This design was run with a modified .lib file in place of the original IHP SG13G2 PDK's. Gate delays, capacitances and power were changed (see the excerpt below), so these are not the results of the original IHP SG13G2. The PDK's .lef, .gds and wire RC files are unchanged.

## src/rtl/ifetch_unit.sv

```systemverilog
// ifetch_unit: instruction fetch requester.
// Owns the architectural PC and issues one word request at a time on the
// instruction bus. It presents each fetched word with its PC until the decode
// stage consumes it, and it absorbs redirects at any point of a transaction.
// Optional build macro IFETCH_PERF_EN enables the stall and discard
// performance counters. When it is undefined, both counter outputs are tied to 0.
//
// state    | meaning
// ---------+-------------------------------------------------------------
// ST_REQ   | request for pc driven on the bus (suppressed if misaligned)
// ST_WAIT  | address accepted, waiting for data_ok
// ST_HOLD  | fetched word (or misaligned-PC slot) presented downstream
// discard  | the in-flight response belongs to a redirected-away PC

module ifetch_unit #(
    parameter logic [63:0] RESET_PC = 64'h8000_0000
) (
    input  logic        clk,
    input  logic        reset,
    output logic        ireq_valid,
    output logic [63:0] ireq_addr,
    input  logic        iresp_addr_ok,
    input  logic        iresp_data_ok,
    input  logic [31:0] iresp_data,
    output logic        instr_valid,
    output logic [31:0] raw_instr,
    output logic [63:0] pc_out,
    output logic        stall,
    output logic        pc_misaligned,
    input  logic        instr_ready,
    input  logic        redirect_valid,
    input  logic [63:0] redirect_pc,
    output logic [63:0] perf_stall_cnt,
    output logic [63:0] perf_discard_cnt
);

    typedef enum logic [1:0] {
        ST_REQ,
        ST_WAIT,
        ST_HOLD
    } state_t;

    state_t      state, state_n;
    logic [63:0] pc, pc_n;
    logic [63:0] target, target_n;
    logic        discard, discard_n;
    logic [31:0] instr_q, instr_n;
    logic [63:0] pc_out_q, pc_out_n;
    logic        mis_q, mis_n;
    logic        pc_aligned;
    logic        data_arrive;

    assign pc_aligned  = (pc[1:0] == 2'b00);

    // The response closes the outstanding transaction. This happens in
    // ST_REQ only when the address is accepted in the same cycle.
    assign data_arrive = ((state == ST_REQ) && pc_aligned && iresp_addr_ok && iresp_data_ok)
                       || ((state == ST_WAIT) && iresp_data_ok);

    assign ireq_valid    = (state == ST_REQ) && pc_aligned && !reset;
    assign ireq_addr     = pc;
    assign instr_valid   = (state == ST_HOLD);
    assign stall         = ~instr_valid;
    assign raw_instr     = instr_valid ? instr_q : 32'h0;
    assign pc_misaligned = instr_valid & mis_q;
    assign pc_out        = pc_out_q;

    // State and datapath registers
    always_ff @(posedge clk) begin
        if (reset) begin
            state    <= ST_REQ;
            pc       <= RESET_PC;
            target   <= RESET_PC;
            discard  <= 1'b0;
            instr_q  <= 32'h0;
            pc_out_q <= RESET_PC;
            mis_q    <= 1'b0;
        end else begin
            state    <= state_n;
            pc       <= pc_n;
            target   <= target_n;
            discard  <= discard_n;
            instr_q  <= instr_n;
            pc_out_q <= pc_out_n;
            mis_q    <= mis_n;
        end
    end

    // Next-state logic. A redirect wins over every other event. While a
    // request is in flight, the issued pc is kept on the bus, and the
    // redirect target waits in `target` until the response is dropped.
    always_comb begin
        state_n   = state;
        pc_n      = pc;
        target_n  = target;
        discard_n = discard;
        instr_n   = instr_q;
        pc_out_n  = pc_out_q;
        mis_n     = mis_q;

        if (data_arrive) begin
            if (redirect_valid) begin
                state_n   = ST_REQ;
                pc_n      = redirect_pc;
                discard_n = 1'b0;
            end else if (discard) begin
                state_n   = ST_REQ;
                pc_n      = target;
                discard_n = 1'b0;
            end else begin
                state_n   = ST_HOLD;
                instr_n   = iresp_data;
                pc_out_n  = pc;
                mis_n     = 1'b0;
            end
        end else begin
            case (state)
                ST_REQ: begin
                    if (!pc_aligned) begin
                        if (redirect_valid) begin
                            pc_n = redirect_pc;
                        end else begin
                            state_n  = ST_HOLD;
                            instr_n  = 32'h0;
                            pc_out_n = pc;
                            mis_n    = 1'b1;
                        end
                    end else begin
                        if (iresp_addr_ok) begin
                            state_n = ST_WAIT;
                        end
                        if (redirect_valid) begin
                            discard_n = 1'b1;
                            target_n  = redirect_pc;
                        end
                    end
                end
                ST_WAIT: begin
                    if (redirect_valid) begin
                        discard_n = 1'b1;
                        target_n  = redirect_pc;
                    end
                end
                ST_HOLD: begin
                    if (redirect_valid) begin
                        state_n = ST_REQ;
                        pc_n    = redirect_pc;
                    end else if (instr_ready) begin
                        state_n = ST_REQ;
                        pc_n    = pc + 64'd4;
                    end
                end
                default: begin
                    state_n = ST_REQ;
                end
            endcase
        end
    end

`ifdef IFETCH_PERF_EN
    logic [63:0] stall_cnt_q;
    logic [63:0] discard_cnt_q;
    logic        drop;

    assign drop = data_arrive && (redirect_valid || discard);

    // Count stalled cycles and dropped responses; both wrap at 2^64.
    always_ff @(posedge clk) begin
        if (reset) begin
            stall_cnt_q   <= 64'h0;
            discard_cnt_q <= 64'h0;
        end else begin
            if (stall) begin
                stall_cnt_q <= stall_cnt_q + 64'd1;
            end
            if (drop) begin
                discard_cnt_q <= discard_cnt_q + 64'd1;
            end
        end
    end

    assign perf_stall_cnt   = stall_cnt_q;
    assign perf_discard_cnt = discard_cnt_q;
`else
    assign perf_stall_cnt   = 64'h0;
    assign perf_discard_cnt = 64'h0;
`endif

endmodule

```

## config.mk

```make
export PLATFORM = ihp-sg13g2
export DESIGN_NAME = ifetch_unit
export DESIGN_NICKNAME = d
export VERILOG_FILES = /design/src/rtl/ifetch_unit.sv
export SDC_FILE = /design/constraint.sdc
export NUM_CORES = 1
export LEC_CHECK = 0
export ABC_AREA = 1
export BUFFER_PORTS_ARGS = -buffer_cell sg13g2_buf_2
export CORE_ASPECT_RATIO = 1.5
export CORE_MARGIN = 25
export CORE_UTILIZATION = 59
export CTS_BUF_LIST = sg13g2_buf_8
export DETAILED_ROUTE_END_ITERATION = 10
export LIB_FILES = /design/modified/sg13g2_stdcell_typ_1p20V_25C.lib
export PLACE_DENSITY = 0.95
export REMOVE_ABC_BUFFERS = 1
export SYNTH_ARGS = -nofsm -noshare
export SYNTH_HDL_FRONTEND = slang
export SYNTH_SLANG_ARGS = --single-unit
export TNS_END_PERCENT = 30
```

## constraint.sdc

```tcl
create_clock -name clk -period 3.05 [get_ports clk]
set_clock_uncertainty 0.15 [all_clocks]
set_input_delay 0.61 -clock clk [delete_from_list [all_inputs] [get_ports clk]]
set_output_delay 0.61 -clock clk [all_outputs]
set_load 0.01 [all_outputs]
```

## ihp-sg13g2_excerpts/config.mk

```make
# Some lines of ihp-sg13g2/config.mk
# The design's config.mk overrides what is set with ?=.
export DONT_USE_CELLS += \
sg13g2_lgcp_1 \
sg13g2_sighold \
sg13g2_slgcp_1 \
sg13g2_dfrbp_2
export IO_PLACER_V ?= Metal2
export IO_PLACER_H ?= Metal3
export MIN_ROUTING_LAYER    ?= Metal2
export MAX_ROUTING_LAYER    ?= Metal5
```

## ihp-sg13g2_excerpts/tech.lef

```lef
# Some lines of ihp-sg13g2/lef/sg13g2_tech.lef
LAYER Metal2
  TYPE ROUTING ;
  DIRECTION VERTICAL ;
  PITCH 0.48 ;
  WIDTH 0.20 ;
END Metal2
LAYER Metal3
  TYPE ROUTING ;
  DIRECTION HORIZONTAL ;
  PITCH 0.42 ;
  WIDTH 0.20 ;
END Metal3
LAYER Metal4
  TYPE ROUTING ;
  DIRECTION VERTICAL ;
  PITCH 0.48 ;
  WIDTH 0.20 ;
END Metal4
LAYER Metal5
  TYPE ROUTING ;
  DIRECTION HORIZONTAL ;
  PITCH 0.42 ;
  WIDTH 0.20 ;
END Metal5
# Some lines of ihp-sg13g2/lef/sg13g2_stdcell.lef
SITE CoreSite
  CLASS CORE ;
  SIZE 0.48 BY 3.78 ;
END CoreSite
```

## ihp-sg13g2_excerpts/setRC.tcl

```tcl
# Some lines of ihp-sg13g2/setRC.tcl
# Resistance in kohm and capacitance in pF, per um of wire. Final timing uses extracted values instead.
set_layer_rc -layer Metal2 -resistance 2.53519E-03 -capacitance 1.69121E-04
set_layer_rc -layer Metal3 -resistance 1.54329E-03 -capacitance 1.82832E-04
set_layer_rc -layer Metal4 -resistance 6.31424E-04 -capacitance 1.66454E-04
set_layer_rc -layer Metal5 -resistance 6.84051E-04 -capacitance 8.57431E-05
set_wire_rc -signal -resistance 2.07259E-03 -capacitance 1.73072E-04
set_wire_rc -clock -resistance 2.48603E-03 -capacitance 1.44812E-04
```

## ihp-sg13g2_excerpts/modified/cells.lib

```liberty
/* modified .lib (not the original values) */
/* Excerpt of the modified library that the flow read. Cells: for some kinds of gate, the type with
   the most total area after synthesis of run 1. Some cells of the worst setup path after synthesis
   of run 1 are included. Some of that path's arcs have their delay table, with only the index
   points near the path's slews and loads. Further tables are examples, with their first few index
   points only. Everything else is left out. */
/* /design/modified/sg13g2_stdcell_typ_1p20V_25C.lib (modified) */
library (sg13g2_stdcell_typ_1p20V_25C) {
  delay_model : table_lookup;
  capacitive_load_unit (1,pf);
  leakage_power_unit : "1pW";
  time_unit : "1ns";
  voltage_unit : "1V";
  nom_voltage : 1.2;
  power_lut_template (POWER_7x7ds1) {
    variable_1 : input_transition_time;
    variable_2 : total_output_net_capacitance;
  }
  lu_table_template (TIMING_DELAY_7x7ds1) {
    variable_1 : input_net_transition;
    variable_2 : total_output_net_capacitance;
  }
  power_lut_template (passive_POWER_7x1ds1) {
    variable_1 : input_transition_time;
  }
  cell (sg13g2_a21oi_1) {
    area : 9.072;
    cell_leakage_power : 250.705;
    pin (Y) {
      direction : "output";
      function : "!((A1*A2)+B1)";
      internal_power () {
        related_pin : "B1";
        rise_power (POWER_7x7ds1) {
          index_1 ("0.0186, 0.0966");
          index_2 ("0.001, 0.0234, 0.039");
          values ( \
            "0.00264574, 0.00317362, 0.00312492", \
            "0.00257561, 0.00288001, 0.00293668" \
          );
        }
      }
    }
    pin (A1) {
      direction : "input";
      capacitance : 0.00277281;
      rise_capacitance : 0.00274705;
      fall_capacitance : 0.00279857;
    }
    pin (A2) {
      direction : "input";
      capacitance : 0.00280553;
      rise_capacitance : 0.00284815;
      fall_capacitance : 0.00276291;
    }
    pin (B1) {
      direction : "input";
      capacitance : 0.00264803;
      rise_capacitance : 0.0027129;
      fall_capacitance : 0.00258317;
    }
  }
  cell (sg13g2_a21oi_2) {
    area : 14.5152;
    pin (Y) {
      direction : "output";
      function : "!((A1*A2)+B1)";
      timing () {
        related_pin : "A1";
        timing_sense : negative_unate;
        timing_type : combinational;
        cell_rise (TIMING_DELAY_7x7ds1) {
          index_1 ("0.0186, 0.0966, 0.174");
          index_2 ("0.001, 0.0468");
          values ( \
            "0.0384203, 0.160668", \
            "0.0605681, 0.189804", \
            "0.0722156, 0.214219" \
          );
        }
      }
    }
    pin (A1) {
      direction : "input";
      capacitance : 0.005348;
      rise_capacitance : 0.00529746;
      fall_capacitance : 0.00539852;
    }
    pin (A2) {
      direction : "input";
      capacitance : 0.00559386;
      rise_capacitance : 0.00567765;
      fall_capacitance : 0.00551006;
    }
    pin (B1) {
      direction : "input";
      capacitance : 0.0051889;
      rise_capacitance : 0.00531912;
      fall_capacitance : 0.00505868;
    }
  }
  cell (sg13g2_and2_1) {
    area : 9.072;
    cell_leakage_power : 202.287;
    pin (X) {
      direction : "output";
      function : "(A*B)";
      timing () {
        related_pin : "A";
        timing_sense : positive_unate;
        timing_type : combinational;
        cell_rise (TIMING_DELAY_7x7ds1) {
          index_1 ("0.0186, 0.0966, 0.174");
          index_2 ("0.001, 0.0234, 0.039");
          values ( \
            "0.0470712, 0.0959082, 0.126937", \
            "0.0699259, 0.119454, 0.150429", \
            "0.0849238, 0.135038, 0.166174" \
          );
        }
      }
    }
    pin (A) {
      direction : "input";
      capacitance : 0.00233916;
      rise_capacitance : 0.00234082;
      fall_capacitance : 0.00233748;
    }
    pin (B) {
      direction : "input";
      capacitance : 0.00233323;
      rise_capacitance : 0.00238234;
      fall_capacitance : 0.00228412;
    }
  }
  cell (sg13g2_buf_1) {
    area : 7.2576;
    cell_leakage_power : 254.832;
    pin (X) {
      direction : "output";
      function : "A";
      internal_power () {
        related_pin : "A";
        rise_power (POWER_7x7ds1) {
          index_1 ("0.0186, 0.0966, 0.174");
          index_2 ("0.001, 0.0234, 0.039");
          values ( \
            "0.00697159, 0.00747179, 0.00745895", \
            "0.00664052, 0.00705051, 0.00714421", \
            "0.00668687, 0.00698764, 0.00699815" \
          );
        }
      }
    }
    pin (A) {
      direction : "input";
      capacitance : 0.00174281;
      rise_capacitance : 0.0017654;
      fall_capacitance : 0.00172022;
    }
  }
  cell (sg13g2_buf_4) {
    area : 14.5152;
    pin (X) {
      direction : "output";
      function : "A";
      timing () {
        related_pin : "A";
        timing_sense : positive_unate;
        timing_type : combinational;
        cell_fall (TIMING_DELAY_7x7ds1) {
          index_1 ("0.0186, 0.0966, 0.174");
          index_2 ("0.001, 0.0936");
          values ( \
            "0.040589, 0.0823199", \
            "0.0648993, 0.107286", \
            "0.0809413, 0.124684" \
          );
        }
      }
    }
    pin (A) {
      direction : "input";
      capacitance : 0.00285066;
      rise_capacitance : 0.00297158;
      fall_capacitance : 0.00272973;
    }
  }
  cell (sg13g2_dfrbpq_1) {
    area : 48.9888;
    cell_leakage_power : 878.088;
    pin (Q) {
      direction : "output";
      function : "IQ";
      timing () {
        related_pin : "CLK";
        timing_sense : non_unate;
        timing_type : rising_edge;
        cell_rise (TIMING_DELAY_7x7ds1) {
          index_1 ("0.0186, 0.0966");
          index_2 ("0.0234, 0.039");
          values ( \
            "0.197185, 0.235736", \
            "0.231135, 0.269789" \
          );
        }
      }
    }
    pin (CLK) {
      direction : "input";
      capacitance : 0.00254811;
      rise_capacitance : 0.0027318;
      fall_capacitance : 0.00233379;
      internal_power () {
        rise_power (passive_POWER_7x1ds1) {
          index_1 ("0.0186, 0.0966");
          values ( \
            "0.00839557, 0.00810198" \
          );
        }
      }
    }
    pin (D) {
      direction : "input";
      capacitance : 0.00130605;
      rise_capacitance : 0.00129677;
      fall_capacitance : 0.00131534;
    }
    pin (RESET_B) {
      direction : "input";
      capacitance : 0.00467973;
      rise_capacitance : 0.00468886;
      fall_capacitance : 0.00467211;
    }
    ff (IQ,IQN) {
      clear : "RESET_B'";
      clocked_on : "CLK";
      next_state : "D";
    }
  }
  cell (sg13g2_inv_1) {
    area : 5.4432;
    cell_leakage_power : 142.387;
    pin (Y) {
      direction : "output";
      function : "!(A)";
      timing () {
        related_pin : "A";
        timing_sense : negative_unate;
        timing_type : combinational;
        cell_rise (TIMING_DELAY_7x7ds1) {
          index_1 ("0.0186, 0.0966");
          index_2 ("0.001, 0.0234");
          values ( \
            "0.0152179, 0.0628237", \
            "0.0294767, 0.0942605" \
          );
        }
      }
    }
    pin (A) {
      direction : "input";
      capacitance : 0.0026954;
      rise_capacitance : 0.00274405;
      fall_capacitance : 0.00264677;
    }
  }
  cell (sg13g2_nand2_1) {
    area : 7.2576;
    cell_leakage_power : 181.178;
    pin (Y) {
      direction : "output";
      function : "!(A*B)";
    }
    pin (A) {
      direction : "input";
      capacitance : 0.00305909;
      rise_capacitance : 0.0031033;
      fall_capacitance : 0.00301487;
    }
    pin (B) {
      direction : "input";
      capacitance : 0.00315681;
      rise_capacitance : 0.00328179;
      fall_capacitance : 0.00303181;
    }
  }
  cell (sg13g2_nand2_2) {
    area : 10.8864;
    pin (Y) {
      direction : "output";
      function : "!(A*B)";
      timing () {
        related_pin : "A";
        timing_sense : negative_unate;
        timing_type : combinational;
        cell_fall (TIMING_DELAY_7x7ds1) {
          index_1 ("0.0966, 0.174, 0.3294");
          index_2 ("0.001, 0.0468");
          values ( \
            "0.0442844, 0.154595", \
            "0.0550181, 0.187317", \
            "0.0694653, 0.238799" \
          );
        }
      }
    }
    pin (A) {
      direction : "input";
      capacitance : 0.00592712;
      rise_capacitance : 0.00602527;
      fall_capacitance : 0.00582897;
    }
    pin (B) {
      direction : "input";
      capacitance : 0.00605592;
      rise_capacitance : 0.00630945;
      fall_capacitance : 0.00580239;
    }
  }
  cell (sg13g2_nor2_1) {
    area : 7.2576;
    cell_leakage_power : 88.7281;
    pin (Y) {
      direction : "output";
      function : "!(A+B)";
    }
    pin (A) {
      direction : "input";
      capacitance : 0.00334475;
      rise_capacitance : 0.0033134;
      fall_capacitance : 0.0033761;
    }
    pin (B) {
      direction : "input";
      capacitance : 0.00321097;
      rise_capacitance : 0.00329205;
      fall_capacitance : 0.00312987;
    }
  }
  cell (sg13g2_nor2_2) {
    area : 10.8864;
    pin (Y) {
      direction : "output";
      function : "!(A+B)";
      timing () {
        related_pin : "B";
        timing_sense : negative_unate;
        timing_type : combinational;
        cell_rise (TIMING_DELAY_7x7ds1) {
          index_1 ("0.0186, 0.0966");
          index_2 ("0.001, 0.0234");
          values ( \
            "0.0239169, 0.0764742", \
            "0.0397204, 0.102596" \
          );
        }
      }
    }
    pin (A) {
      direction : "input";
      capacitance : 0.00638365;
      rise_capacitance : 0.00633336;
      fall_capacitance : 0.00643394;
    }
    pin (B) {
      direction : "input";
      capacitance : 0.00616475;
      rise_capacitance : 0.00632623;
      fall_capacitance : 0.00600326;
    }
  }
  cell (sg13g2_o21ai_1) {
    area : 9.072;
    cell_leakage_power : 182.362;
    pin (Y) {
      direction : "output";
      function : "!((A1+A2)*B1)";
      timing () {
        related_pin : "A2";
        timing_sense : negative_unate;
        timing_type : combinational;
        cell_rise (TIMING_DELAY_7x7ds1) {
          index_1 ("0.0186, 0.0966");
          index_2 ("0.001, 0.0234");
          values ( \
            "0.0532203, 0.196891", \
            "0.0799866, 0.229313" \
          );
        }
      }
    }
    pin (A1) {
      direction : "input";
      capacitance : 0.0034727;
      rise_capacitance : 0.00356811;
      fall_capacitance : 0.00337729;
    }
    pin (A2) {
      direction : "input";
      capacitance : 0.00344082;
      rise_capacitance : 0.00363337;
      fall_capacitance : 0.00324827;
    }
    pin (B1) {
      direction : "input";
      capacitance : 0.00330592;
      rise_capacitance : 0.00339861;
      fall_capacitance : 0.00321323;
    }
  }
  cell (sg13g2_tiehi) {
    area : 7.2576;
    cell_leakage_power : 84.7765;
    pin (L_HI) {
      direction : "output";
      function : "1";
    }
  }
  cell (sg13g2_xnor2_1) {
    area : 14.5152;
    cell_leakage_power : 303.837;
    pin (Y) {
      direction : "output";
      function : "!(A^B)";
      timing () {
        related_pin : "A";
        timing_sense : non_unate;
        timing_type : combinational;
        cell_rise (TIMING_DELAY_7x7ds1) {
          index_1 ("0.0186, 0.0966");
          index_2 ("0.001, 0.0234, 0.039");
          values ( \
            "0.0522203, 0.178958, 0.265293", \
            "0.0786603, 0.20984, 0.296524" \
          );
        }
      }
    }
    pin (A) {
      direction : "input";
      capacitance : 0.00590288;
      rise_capacitance : 0.00593773;
      fall_capacitance : 0.00586803;
    }
    pin (B) {
      direction : "input";
      capacitance : 0.00534273;
      rise_capacitance : 0.00536509;
      fall_capacitance : 0.00532036;
    }
  }
}
```

The following results are with the modified .lib, not the original.
* Use of the excerpt's cells after synthesis of run 1
Cells by type:
- dfrbpq_1 | number 228, area of all instances 11169.4 sq um
- a21oi_1 | number 288, area of all instances 2612.7 sq um
- buf_1 | number 258, area of all instances 1872.5 sq um
- nor2_1 | number 247, area of all instances 1792.6 sq um
- o21ai_1 | number 190, area of all instances 1723.7 sq um
- inv_1 | number 225, area of all instances 1224.7 sq um
- nand2_1 | number 84, area of all instances 609.6 sq um
- and2_1 | number 5, area of all instances 45.4 sq um
- buf_4 | number 3, area of all instances 43.5 sq um
- xnor2_1 | number 3, area of all instances 43.5 sq um
- nor2_2 | number 3, area of all instances 32.7 sq um
- nand2_2 | number 2, area of all instances 21.8 sq um
- a21oi_2 | number 1, area of all instances 14.5 sq um
- tiehi | number 1, area of all instances 7.3 sq um
- types not in the excerpt (15) | number 270, area of all instances 2786.7 sq um
- all cells | number 1808, area of all instances 24000.7 sq um

* Worst setup path after synthesis of run 1, arc by arc
Ideal clock, no wire load.
Start of the path: path kind register to register, clock arrival at the launching flip-flop 0.0000 ns
Arcs:
- dfrbpq_1 | pins CLK -> Q, edge in and out rise -> rise, input transition 0.0000 ns, fanout 5, load capacitance 0.0259 pF, arc delay 0.1953 ns, arrival at the output 0.1953 ns
- nand2_2 | pins B -> Y, edge in and out rise -> fall, input transition 0.1008 ns, fanout 4, load capacitance 0.0173 pF, arc delay 0.0897 ns, arrival at the output 0.2850 ns
- nor3_2 | pins C -> Y, edge in and out fall -> rise, input transition 0.0680 ns, fanout 4, load capacitance 0.0137 pF, arc delay 0.0921 ns, arrival at the output 0.3772 ns
- nand3_1 | pins A -> Y, edge in and out rise -> fall, input transition 0.0976 ns, fanout 4, load capacitance 0.0144 pF, arc delay 0.1440 ns, arrival at the output 0.5212 ns
- nor3_2 | pins C -> Y, edge in and out fall -> rise, input transition 0.1343 ns, fanout 4, load capacitance 0.0120 pF, arc delay 0.0999 ns, arrival at the output 0.6211 ns
- nand3_1 | pins A -> Y, edge in and out rise -> fall, input transition 0.0968 ns, fanout 1, load capacitance 0.0027 pF, arc delay 0.0736 ns, arrival at the output 0.6947 ns
- buf_4 | pins A -> X, edge in and out fall -> fall, input transition 0.0556 ns, fanout 5, load capacitance 0.0179 pF, arc delay 0.0598 ns, arrival at the output 0.7545 ns
- nor3_2 | pins C -> Y, edge in and out fall -> rise, input transition 0.0194 ns, fanout 7, load capacitance 0.0212 pF, arc delay 0.1062 ns, arrival at the output 0.8607 ns
- nand3_1 | pins A -> Y, edge in and out rise -> fall, input transition 0.1284 ns, fanout 1, load capacitance 0.0027 pF, arc delay 0.0802 ns, arrival at the output 0.9408 ns
- buf_4 | pins A -> X, edge in and out fall -> fall, input transition 0.0605 ns, fanout 7, load capacitance 0.0240 pF, arc delay 0.0641 ns, arrival at the output 1.0050 ns
- nor3_2 | pins C -> Y, edge in and out fall -> rise, input transition 0.0223 ns, fanout 3, load capacitance 0.0089 pF, arc delay 0.0642 ns, arrival at the output 1.0691 ns
- nand3_1 | pins A -> Y, edge in and out rise -> fall, input transition 0.0759 ns, fanout 2, load capacitance 0.0083 pF, arc delay 0.0998 ns, arrival at the output 1.1689 ns
- nor3_2 | pins C -> Y, edge in and out fall -> rise, input transition 0.0903 ns, fanout 5, load capacitance 0.0150 pF, arc delay 0.1022 ns, arrival at the output 1.2711 ns
- nand3_1 | pins A -> Y, edge in and out rise -> fall, input transition 0.1054 ns, fanout 1, load capacitance 0.0027 pF, arc delay 0.0754 ns, arrival at the output 1.3465 ns
- buf_4 | pins A -> X, edge in and out fall -> fall, input transition 0.0578 ns, fanout 5, load capacitance 0.0210 pF, arc delay 0.0619 ns, arrival at the output 1.4083 ns
- nor3_2 | pins C -> Y, edge in and out fall -> rise, input transition 0.0209 ns, fanout 4, load capacitance 0.0152 pF, arc delay 0.0856 ns, arrival at the output 1.4939 ns
- nand2_2 | pins A -> Y, edge in and out rise -> fall, input transition 0.1006 ns, fanout 7, load capacitance 0.0216 pF, arc delay 0.0951 ns, arrival at the output 1.5890 ns
- o21ai_1 | pins A2 -> Y, edge in and out fall -> rise, input transition 0.0786 ns, fanout 1, load capacitance 0.0031 pF, arc delay 0.0876 ns, arrival at the output 1.6766 ns
- nand3_1 | pins A -> Y, edge in and out rise -> fall, input transition 0.0689 ns, fanout 1, load capacitance 0.0054 pF, arc delay 0.0806 ns, arrival at the output 1.7572 ns
- a21oi_2 | pins A1 -> Y, edge in and out fall -> rise, input transition 0.0696 ns, fanout 1, load capacitance 0.0033 pF, arc delay 0.0592 ns, arrival at the output 1.8165 ns
- nor2_1 | pins B -> Y, edge in and out rise -> fall, input transition 0.0404 ns, fanout 1, load capacitance 0.0060 pF, arc delay 0.0316 ns, arrival at the output 1.8480 ns
- nor2_2 | pins B -> Y, edge in and out fall -> rise, input transition 0.0261 ns, fanout 1, load capacitance 0.0013 pF, arc delay 0.0261 ns, arrival at the output 1.8742 ns
At the end point: arrival 1.8742 ns, data required time 2.7962 ns, slack 0.9220 ns

The following results are with the modified .lib, not the original.
==> flow_metrics.tcl, run 1 <==
set metrics [dict create \
    critPathTopFamily "simple AND/OR/NAND/NOR gates" \
    layout.cells.non_filler 2382 \
    worst_r2r_path_depth 20 \
    drc 0 \
    clock-sinks 228 \
    floorplan.die_area_um2 63800 \
    synth_flop_cell "sg13g2_dfrbpq_1" \
    via_count_of_the_first_global_routing_pass 12700 \
    maxCapViolations 0 \
    critical_path.n_buffers_inverters 2 \
    hold_path_startpoint "pc_out[4]" \
    numPlacedInstances 2335 \
    netlist_area_um2 24000 \
    vias 13400 \
    initialDrtViolationCount 1031 \
    gp_congestion 0.628 \
    slew_headroom_pct 84.9 \
    netlist.top_cell.by_area "sg13g2_dfrbpq_1" \
    layout_worst_path_cycle_share_pct 92.6 \
    syn-mean-instance-area_um2 13.3 \
    tapcell.inserted 0 \
    std_cell_rows 64 \
    rrSetupSlack_ns 0.22 \
    place_ws_ns 0.137 \
    initial_core_utilization_pct 60.4 \
    detail_route.first_pass.iterations 4 \
    aggregate_global_route_resource_usage_pct 12.0 \
    final_cell_mix "288 x sg13g2_a21oi_1, 266 x sg13g2_buf_2, 247 x sg13g2_nor2_1, 228 x sg13g2_dfrbpq_1, 228 x sg13g2_tiehi" \
    worst_path_cell_chain "nand2_2 -> nor3_2 -> nand3_1 -> nor3_2 -> nand3_1 -> nor3_2 -> buf_1 -> nand3_1 -> buf_2 -> nor3_2 -> nand3_1 -> nor3_2 -> nand3_1 -> nor3_2 -> nand2_2 -> o21ai_1 -> nand3_1 -> a21oi_2 -> nor2_1 -> nor2_2" \
    hold_buffers 0 \
    grt-ovfl-total 0 \
    power_dens_cells_nw_per_um2 356 \
    leakagePower_nw 1340 \
    worstSetupEndpointType "flop" \
    cts_root_buf "sg13g2_buf_8" \
    hold_depth 2 \
    grt_max_degree 9 \
    min_path_type "reg -> reg" \
    worst-endpoint-required_ns 2.96 \
    viasPerCell 5.61 \
    synth.ff_latch_count 228 \
    synth_seq_area_share_pct 46.5 \
    clock_period_minus_final_worst_setup_slack_ns 2.83 \
    final-hold-violation-count 0 \
    path_clk_slew_ns 0.02 \
    final_common_cell "sg13g2_a21oi_1" \
    timing.rr.start "ireq_addr[2]" \
    critical_path.max_fanout 7 \
    detail-route-antenna-nets 0 \
    fill_cells 1787 \
    core_um2 39700 \
    hpwl_um 49500 \
    synthCells 1808 \
    worst_hold_path.endpoint "pc_out[4]" \
    power.ir.vdd_worst_uv 5030 \
    fanout_violations 0 \
    antennaDiodeCount 0 \
    final_setup_margin_ns 0.225 \
    result_of_the_run "finished, final reports clean" \
    routed_wl_um 60000 \
    synth_top_cell_area_share_pct 46.5 \
    insertion_delay_of_the_later_clocked_pin_in_the_worst_skew_pair_ns 0.16 \
    highest_cell_delay_on_the_worst_timing_path_ns 0.27 \
    slew_viol_final 0 \
    area.sequential_um2 11200 \
    cts-buffers-inserted 38 \
    maxClockFrequency_mhz 354 \
    synth.top_cells.by_area "sg13g2_dfrbpq_1 47%, sg13g2_a21oi_1 11%, sg13g2_buf_1 7.8%, sg13g2_nor2_1 7.5%, sg13g2_o21ai_1 7.2%" \
    cp.depth 20 \
    yosysWarnings 1 \
    place.port_buffers 265 \
    max_slew.worst_pin.slew_ns 0.379 \
    area_growth_pct 22.0 \
    top_level_ports 394 \
    grt_antenna_before_repair 0 \
    critPathLaunchType "flop" \
    multi_input_area_um2 9630 \
    drt-wirelength-per-cell_um 25.2 \
    grt_first_pass_wirelength_um 89300 \
    tritoncts "done" \
    critical_path.slowest_cell "sg13g2_nand3_1" \
    die_width_um 215 \
    cts_htree_levels 3 \
    drive_above_1_share_pct 13.5 \
    nNetsFinal 2482 \
    critical_path.reg2reg.endpoint "ireq_addr[57]" \
    vert_die_dim_um 297 \
    synthDistinctLibCells 29 \
    worst_ep_arrival_time_ns 2.73 \
    ctsLongestPathBuffers 3 \
    critPathKind "reg -> reg" \
    setup_viol_count_final 0 \
]
[layer usage]
layer,track usage (%),vias up,wire length [µm]
Metal2,29.5,6001,29200
Metal5,0,-,18
Metal1,-,6763,-
Metal4,0.696,4,4020
Metal3,18.7,594,26800
[synth_stat cells, types with 8 or more instances]
library cell and n:
sg13g2_nand2_1 84, sg13g2_nor2b_1 69, sg13g2_o21ai_1 190, sg13g2_dfrbpq_1 228, sg13g2_buf_1 258, sg13g2_nand3_1 22, sg13g2_nor3_2 8, sg13g2_nand2b_1 8
sg13g2_a21o_1 9, sg13g2_inv_1 225, sg13g2_nor3_1 59, sg13g2_a22oi_1 54, sg13g2_a21oi_1 288, sg13g2_nor2_1 247, sg13g2_a221oi_1 19
[power by group]
group          total (mW)  internal (mW)  switching (mW)
Sequential           4.54           4.10           0.442
Combinational        3.98           1.51            2.47
Clock                1.91           1.22           0.690
[cells by family after synthesis]
family / Yosys count / share of synthesized area [%]
and+or+nand+nor: 520 / 17.6
AOI/OAI and AO/OA: 561 / 22.2
xor gates and xnor gates: 6 / 0.363
other: 2 / 0.0605
buffers and inverters: 491 / 13.3
DFF: 228 / 46.5
[worst max path at each step]
| stage | slack [ns] | startpoint | end |
|---|---|---|---|
| after floorplan | -1.48 | iresp_addr_ok | pc_out[31] |
| after global placement | 0.31 | ireq_addr[3] | ireq_addr[57] |
| after detailed placement | 0.14 | ireq_addr[3] | ireq_addr[57] |
| after CTS | 0.13 | ireq_addr[3] | ireq_addr[57] |
| after global routing | -0.003 | ireq_addr[2] | ireq_addr[57] |
| final | 0.22 | ireq_addr[2] | ireq_addr[57] |
[tightest hold or removal path, cell delays in order (launching register included)]
cell	delay, ns
sg13g2_dfrbpq_1	0.15
sg13g2_inv_1	0.02
sg13g2_a21oi_1	0.04
[registers in the layout, indices dropped and copies added (netlist names)]
register,count
ireq_addr,64
pc_out,64
target,64
discard,1
instr_q,32
state,2
mis_q,1
[repair_timing]
| item | CTS | global route |
|---|---|---|
| hold endpoints to repair | 0 | 0 |
| endpoints found under the setup margin | 0 | 16 |
| setup buffers | 0 | 5 |
| resized for setup | 0 | 0 |
[through the flow]
| stage | TNS, ns | util [%] | hold slack (ns) | instance area [µm²] | power [mW] |
|---|---|---|---|---|---|
| final | 0 | 73.8 | 0.0877 | 29300 | 10.4 |
| after CTS | 0 | 73.7 | 0.0902 | 29300 | 10.4 |
| after detailed placement | 0 | 71.2 | 0.0846 | 28300 | 8.47 |
| after global routing | -0.00326 | 73.8 | 0.0952 | 29300 | 11.1 |
| after floorplan | -171.75 | - | 0.0775 | 24600 | 6.81 |
| after global placement | 0 | 71.2 | 0.0817 | 28300 | 8.28 |
[layout make-up]
cell class,count,area share (%)
Inverter,225,4.18
Timing Repair Buffer,444,12.6
Sequential cell,228,38.1
Multi-Input combinational cell,1087,32.9
Clock inverter,1,0.0372
Tie cell,356,8.82
Clock buffer,41,3.30
Power figures use the tool's default switching activity.
==> inputs of run 2 (changes only) <==
CTS_BUF_LIST = default   (was sg13g2_buf_8)
The following results are with the modified .lib, not the original.
==> flow_metrics.tcl, run 2 (same netlist as run 1, synthesis figures left out) <==
set metrics [dict create \
    vias 13500 \
    gp_congestion 0.628 \
    rrSetupSlack_ns 0.25 \
    worstSetupEndpointType "flop" \
    unrepaired_setup_endpoints_after_global_routing "false" \
    critical_path.slowest_cell "sg13g2_nand3_1" \
    report.power.total_mw 11.5 \
    antennaDiodeCount 0 \
    tritoncts "done" \
    tapcell.inserted 0 \
    highest_cell_delay_on_the_worst_timing_path_ns 0.23 \
    area_growth_pct 25.1 \
    final_core_util_pct 75.6 \
    area.sequential_um2 11200 \
    hold_path_startpoint "pc_out[4]" \
    crit_top_cell "sg13g2_nand3_1" \
    viasPerCell 5.67 \
    cts-buffers-inserted 38 \
    postLayoutCellArea_um2 30000 \
    std_cell_rows 64 \
    grt-ovfl-total 0 \
    multi_input_area_um2 9630 \
    worst-endpoint-required_ns 2.95 \
    layout.cells.non_filler 2385 \
    drt-wirelength-per-cell_um 25.8 \
    numPlacedInstances 2335 \
    critPathKind "reg -> reg" \
    clock-sinks 228 \
    slew_viol_final 0 \
    final_cell_mix "288 x sg13g2_a21oi_1, 268 x sg13g2_buf_2, 247 x sg13g2_nor2_1, 228 x sg13g2_dfrbpq_1, 228 x sg13g2_tiehi" \
    fanout_violations 0 \
    via_count_of_the_first_global_routing_pass 12800 \
    layout_worst_path_cycle_share_pct 91.7 \
    critPathLaunchType "flop" \
    final_common_cell "sg13g2_a21oi_1" \
    grt_first_pass_wirelength_um 91200 \
    critical_path.max_fanout 7 \
    min_path_type "reg -> reg" \
    cts_post_setup_buffers_inserted 0 \
    final-hold-violation-count 0 \
    tns_ns 0 \
    detail-route-antenna-nets 0 \
    max_slew.worst_pin.slew_ns 0.370 \
    critPathTopFamily "simple AND/OR/NAND/NOR gates" \
    clock_period_minus_final_worst_setup_slack_ns 2.80 \
    drive_above_1_share_pct 13.6 \
    cp.depth 22 \
    cts_root_buf "sg13g2_buf_8" \
    slew_headroom_pct 85.2 \
    top_level_ports 394 \
    path_clk_slew_ns 0.02 \
    place.port_buffers 265 \
    result_of_the_run "finished, final reports clean" \
    nNetsFinal 2485 \
    insertion_delay_of_the_later_clocked_pin_in_the_worst_skew_pair_ns 0.16 \
    worst_r2r_path_depth 22 \
    postCtsResizedCells 0 \
    leakagePower_nw 1340 \
    initial_core_utilization_pct 60.4 \
    aggregate_global_route_resource_usage_pct 12.3 \
    groute.layer.metal3.usage_pct 18.9 \
    hpwl_um 49500 \
    floorplan.die_area_um2 63800 \
    timing.critical_path.to "ireq_addr[63]" \
    maxClockFrequency_mhz 358 \
    worst_path_cell_chain "nand2_2 -> nor3_2 -> nand3_1 -> nor3_2 -> nand3_1 -> nor3_2 -> buf_1 -> nand3_1 -> buf_2 -> nor3_1 -> nand3_1 -> nor3_1 -> nand3_1 -> nor3_1 -> nand3_1 -> nor3_1 -> nor2_1 -> nor2b_1 -> nor2b_1 -> nor2b_1 -> nor2b_1 -> nor2b_1" \
    ctsLongestPathBuffers 3 \
    grt_antenna_before_repair 0 \
    grt_max_degree 9 \
    cts_htree_levels 3 \
    groute.layer.metal2.usage_pct 29.7 \
    critical_path.n_buffers_inverters 2 \
    critical_path.reg2reg.endpoint "ireq_addr[63]" \
    hold_depth 2 \
    routed_wl_um 61600 \
    hold_buffers 0 \
    power_dens_cells_nw_per_um2 383 \
    post_dp_cell_area_um2 28300 \
    timing.rr.start "ireq_addr[2]" \
    power.ir.vdd_worst_uv 4590 \
    maxCapViolations 0 \
    worst_ep_arrival_time_ns 2.70 \
    setup_viol_count_final 0 \
    critical_path.startpoint "ireq_addr[2]" \
    metal4_usage_pct 1.50 \
    die_width_um 215 \
    initialDrtViolationCount 994 \
    core_um2 39700 \
    fill_cells 1698 \
    highest_utilization_routing_layer_at_the_global_route_stage "Metal2" \
    vert_die_dim_um 297 \
    detail_route.first_pass.iterations 5 \
    drc 0 \
]
-- run 2: cell types whose count changed in the layout (fill, tap and decap cells not counted), sizes merged --
cell,previous run,this run
buf,485,488
-- run 2: power breakdown --
| part | switching (mW) | internal [mW] |
|---|---|---|
| Sequential | 0.447 | 4.10 |
| Combinational | 2.50 | 1.51 |
| Clock | 0.804 | 2.13 |
| Total | 3.75 | 7.74 |
-- run 2: layer usage --
metal | wire length [µm] | vias up
Metal5 | 45 | -
Metal2 | 29900 | 6147
Metal1 | - | 6769
Metal3 | 27000 | 611
Metal4 | 4690 | 5
-- run 2: per-stage QoR --
step           hold WS (ns)  setup WS [ns]
2_1_floorplan        0.0775          -1.48
3_3_place_gp         0.0817          0.308
3_5_place_dp         0.0846          0.137
4_1_cts              0.0889         0.0663
5_1_grt              0.0936         0.0200
6_report             0.0868          0.254
-- run 2: worst register-to-register path, stage by stage (launching register included) --
cell	delay [ns]
sg13g2_dfrbpq_1	0.20
sg13g2_nand2_2	0.09
sg13g2_nor3_2	0.11
sg13g2_nand3_1	0.19
sg13g2_nor3_2	0.13
sg13g2_nand3_1	0.23
sg13g2_nor3_2	0.09
sg13g2_buf_1	0.13
sg13g2_nand3_1	0.09
sg13g2_buf_2	0.07
sg13g2_nor3_1	0.11
sg13g2_nand3_1	0.12
sg13g2_nor3_1	0.08
sg13g2_nand3_1	0.14
sg13g2_nor3_1	0.21
sg13g2_nand3_1	0.17
sg13g2_nor3_1	0.13
sg13g2_nor2_1	0.05
sg13g2_nor2b_1	0.04
sg13g2_nor2b_1	0.03
sg13g2_nor2b_1	0.04
sg13g2_nor2b_1	0.03
sg13g2_nor2b_1	0.05
-- run 2: area by class of cell --
type | count | area share (%)
Timing Repair Buffer | 447 | 12.4
Clock inverter | 1 | 0.0363
Multi-Input combinational cell | 1087 | 32.1
Clock buffer | 41 | 5.54
Inverter | 225 | 4.08
Sequential cell | 228 | 37.2
Tie cell | 356 | 8.61
-- run 2: worst min-delay path by stage --
stage	end	slack, ns
after detailed placement	pc_out[4]	0.08
after global placement	pc_out[33]	0.08
after CTS	pc_out[4]	0.09
after floorplan	target[34]	0.08
after global routing	pc_out[35]	0.09
final	pc_out[4]	0.09
==> inputs of run 3 (changes only) <==
--- a/config.mk
+++ b/config.mk
@@ -9,5 +9,7 @@
 export BUFFER_PORTS_ARGS = -buffer_cell sg13g2_buf_2
+export CELL_PAD_IN_SITES_DETAIL_PLACEMENT = 0
+export CELL_PAD_IN_SITES_GLOBAL_PLACEMENT = 1
 export CORE_ASPECT_RATIO = 1.5
 export CORE_MARGIN = 25
-export CORE_UTILIZATION = 59
+export CORE_UTILIZATION = 44
 export DETAILED_ROUTE_END_ITERATION = 10
--- a/constraint.sdc
+++ b/constraint.sdc
@@ -4,2 +4,2 @@
 set_output_delay 0.61 -clock clk [all_outputs]
-set_load 0.01 [all_outputs]
+set_load 0.005 [all_outputs]
The following results are with the modified .lib, not the original.
==> flow_metrics.tcl, run 3 (same netlist as run 1, synthesis figures left out) <==
set metrics [dict create \
    result_of_the_run "finished, final reports clean" \
    vert_die_dim_um 336 \
    detail-route-antenna-nets 0 \
    critical_path.slowest_cell "sg13g2_nand3_1" \
    insertion_delay_of_the_later_clocked_pin_in_the_worst_skew_pair_ns 0.15 \
    critPathKind "reg -> reg" \
    cts_htree_levels 3 \
    grt_first_pass_wirelength_um 91900 \
    tapcell.inserted 0 \
    fanout_violations 0 \
    core_um2 53900 \
    initialDrtViolationCount 754 \
    drt-wirelength-per-cell_um 25.9 \
    ctsLongestPathBuffers 3 \
    postCtsResizedCells 0 \
    clock_period_minus_final_worst_setup_slack_ns 2.67 \
    power_dens_cells_nw_per_um2 387 \
    layout_worst_path_cycle_share_pct 87.4 \
    max_slew.worst_pin.slew_ns 0.358 \
    tns_ns 0 \
    unrepaired_setup_endpoints_after_global_routing "false" \
    hold_depth 2 \
    critical_path.max_fanout 7 \
    worst-endpoint-required_ns 2.95 \
    cts-buffers-inserted 38 \
    worstSetupEndpointType "flop" \
    detail_route.first_pass.iterations 5 \
    grt-ovfl-total 0 \
    worst_r2r_path_depth 19 \
    grt_antenna_before_repair 0 \
    antennaDiodeCount 0 \
    final-hold-violation-count 0 \
    drive_above_1_share_pct 13.5 \
    initial_core_utilization_pct 44.5 \
    die_width_um 241 \
    maxClockFrequency_mhz 375 \
    critical_path.startpoint "ireq_addr[3]" \
    vias 13000 \
    final_cell_mix "288 x sg13g2_a21oi_1, 267 x sg13g2_buf_2, 247 x sg13g2_nor2_1, 228 x sg13g2_dfrbpq_1, 228 x sg13g2_tiehi" \
    viasPerCell 5.46 \
    timing.rr.start "ireq_addr[3]" \
    hold_buffers 0 \
    drc 0 \
    power.ir.vdd_worst_uv 5670 \
    path_clk_slew_ns 0.02 \
    worst_ep_arrival_time_ns 2.56 \
    via_count_of_the_first_global_routing_pass 12700 \
    slew_headroom_pct 85.7 \
    final_core_util_pct 56.1 \
    nNetsFinal 2487 \
    top_level_ports 394 \
    highest_cell_delay_on_the_worst_timing_path_ns 0.22 \
    cts_root_buf "sg13g2_buf_16" \
    area_growth_pct 25.9 \
    worst_path_cell_chain "nand2_2 -> nor3_2 -> nand3_1 -> nor3_2 -> nand3_1 -> nor3_2 -> nand3_1 -> buf_2 -> nor3_2 -> nand3_1 -> nor3_2 -> nand3_1 -> nor3_2 -> nand2_2 -> o21ai_1 -> nand3_1 -> a21oi_2 -> nor2_1 -> nor2_2" \
    critPathLaunchType "flop" \
    maxCapViolations 0 \
    clock-sinks 228 \
    hold_path_startpoint "pc_out[32]" \
    grt_max_degree 9 \
    routed_wl_um 61900 \
    std_cell_rows 75 \
    worst_hold_slack_ns 0.0855 \
    leakagePower_nw 2530 \
    hpwl_um 51100 \
    postLayoutCellArea_um2 30200 \
    place.port_buffers 265 \
    gp_congestion 0.611 \
    setup_viol_count_final 0 \
    final_common_cell "sg13g2_a21oi_1" \
    report.power.total_mw 11.7 \
    aggregate_global_route_resource_usage_pct 9.82 \
    tritoncts "done" \
    floorplan.die_area_um2 80900 \
    min_path_type "reg -> reg" \
    slew_viol_final 0 \
    post_dp_cell_area_um2 28300 \
]
-- run 3: changes by cell type in the layout (fill, tap and decap cells not counted) --
cell	change
sg13g2_buf_8	-9
sg13g2_buf_16	+9
sg13g2_buf_1	+3
sg13g2_buf_2	-1
-- run 3: area by class of cell --
class | instances | area [µm²]
timing repair buffer | 449 | 3740
clock inverter | 1 | 10.9
sequential | 228 | 11200
clock buffer | 41 | 1860
multi-input combinational | 1087 | 9630
tie | 356 | 2580
fill | 3100 | 23700
inverter | 225 | 1220
-- run 3: final timing paths --
| path | to | slack [ns] |
|---|---|---|
| max | ireq_addr[57] | 0.38 |
| min | pc_out[32] | 0.09 |
| max reg2reg | ireq_addr[57] | 0.38 |
| min reg2reg | pc_out[32] | 0.09 |
-- run 3: routing by layer --
layer | wire (µm) | track usage [%] | vias to the layer above
Metal5 | 0 | 0 | -
Metal4 | 2830 | 0.450 | 0
Metal3 | 27800 | 15.4 | 380
Metal2 | 31300 | 24.4 | 5881
Metal1 | - | - | 6776
-- run 3: power by group --
part	switching [mW]	internal, mW
clock network	0.851	2.39
registers	0.463	4.10
logic	2.36	1.53
-- run 3: critical path: cells and delay by family, from the launching register on --
kind,cells,cell delay (ns)
AOI/OAI and AO/OA,2,0.18
buffers and inverters,1,0.07
DFF,1,0.20
and+or+nand+nor,16,1.95
-- run 3: repair_timing --
action,CTS,global route
setup buffers,0,4
setup endpoints to repair,0,3
hold endpoints to repair,0,0
-- run 3: per-stage QoR --
step,setup WS (ns),std cells
floorplan,-1.48,1896
global placement,0.422,2341
detailed placement,0.285,2341
CTS,0.276,2383
global route,0.128,2387
finish,0.384,2387
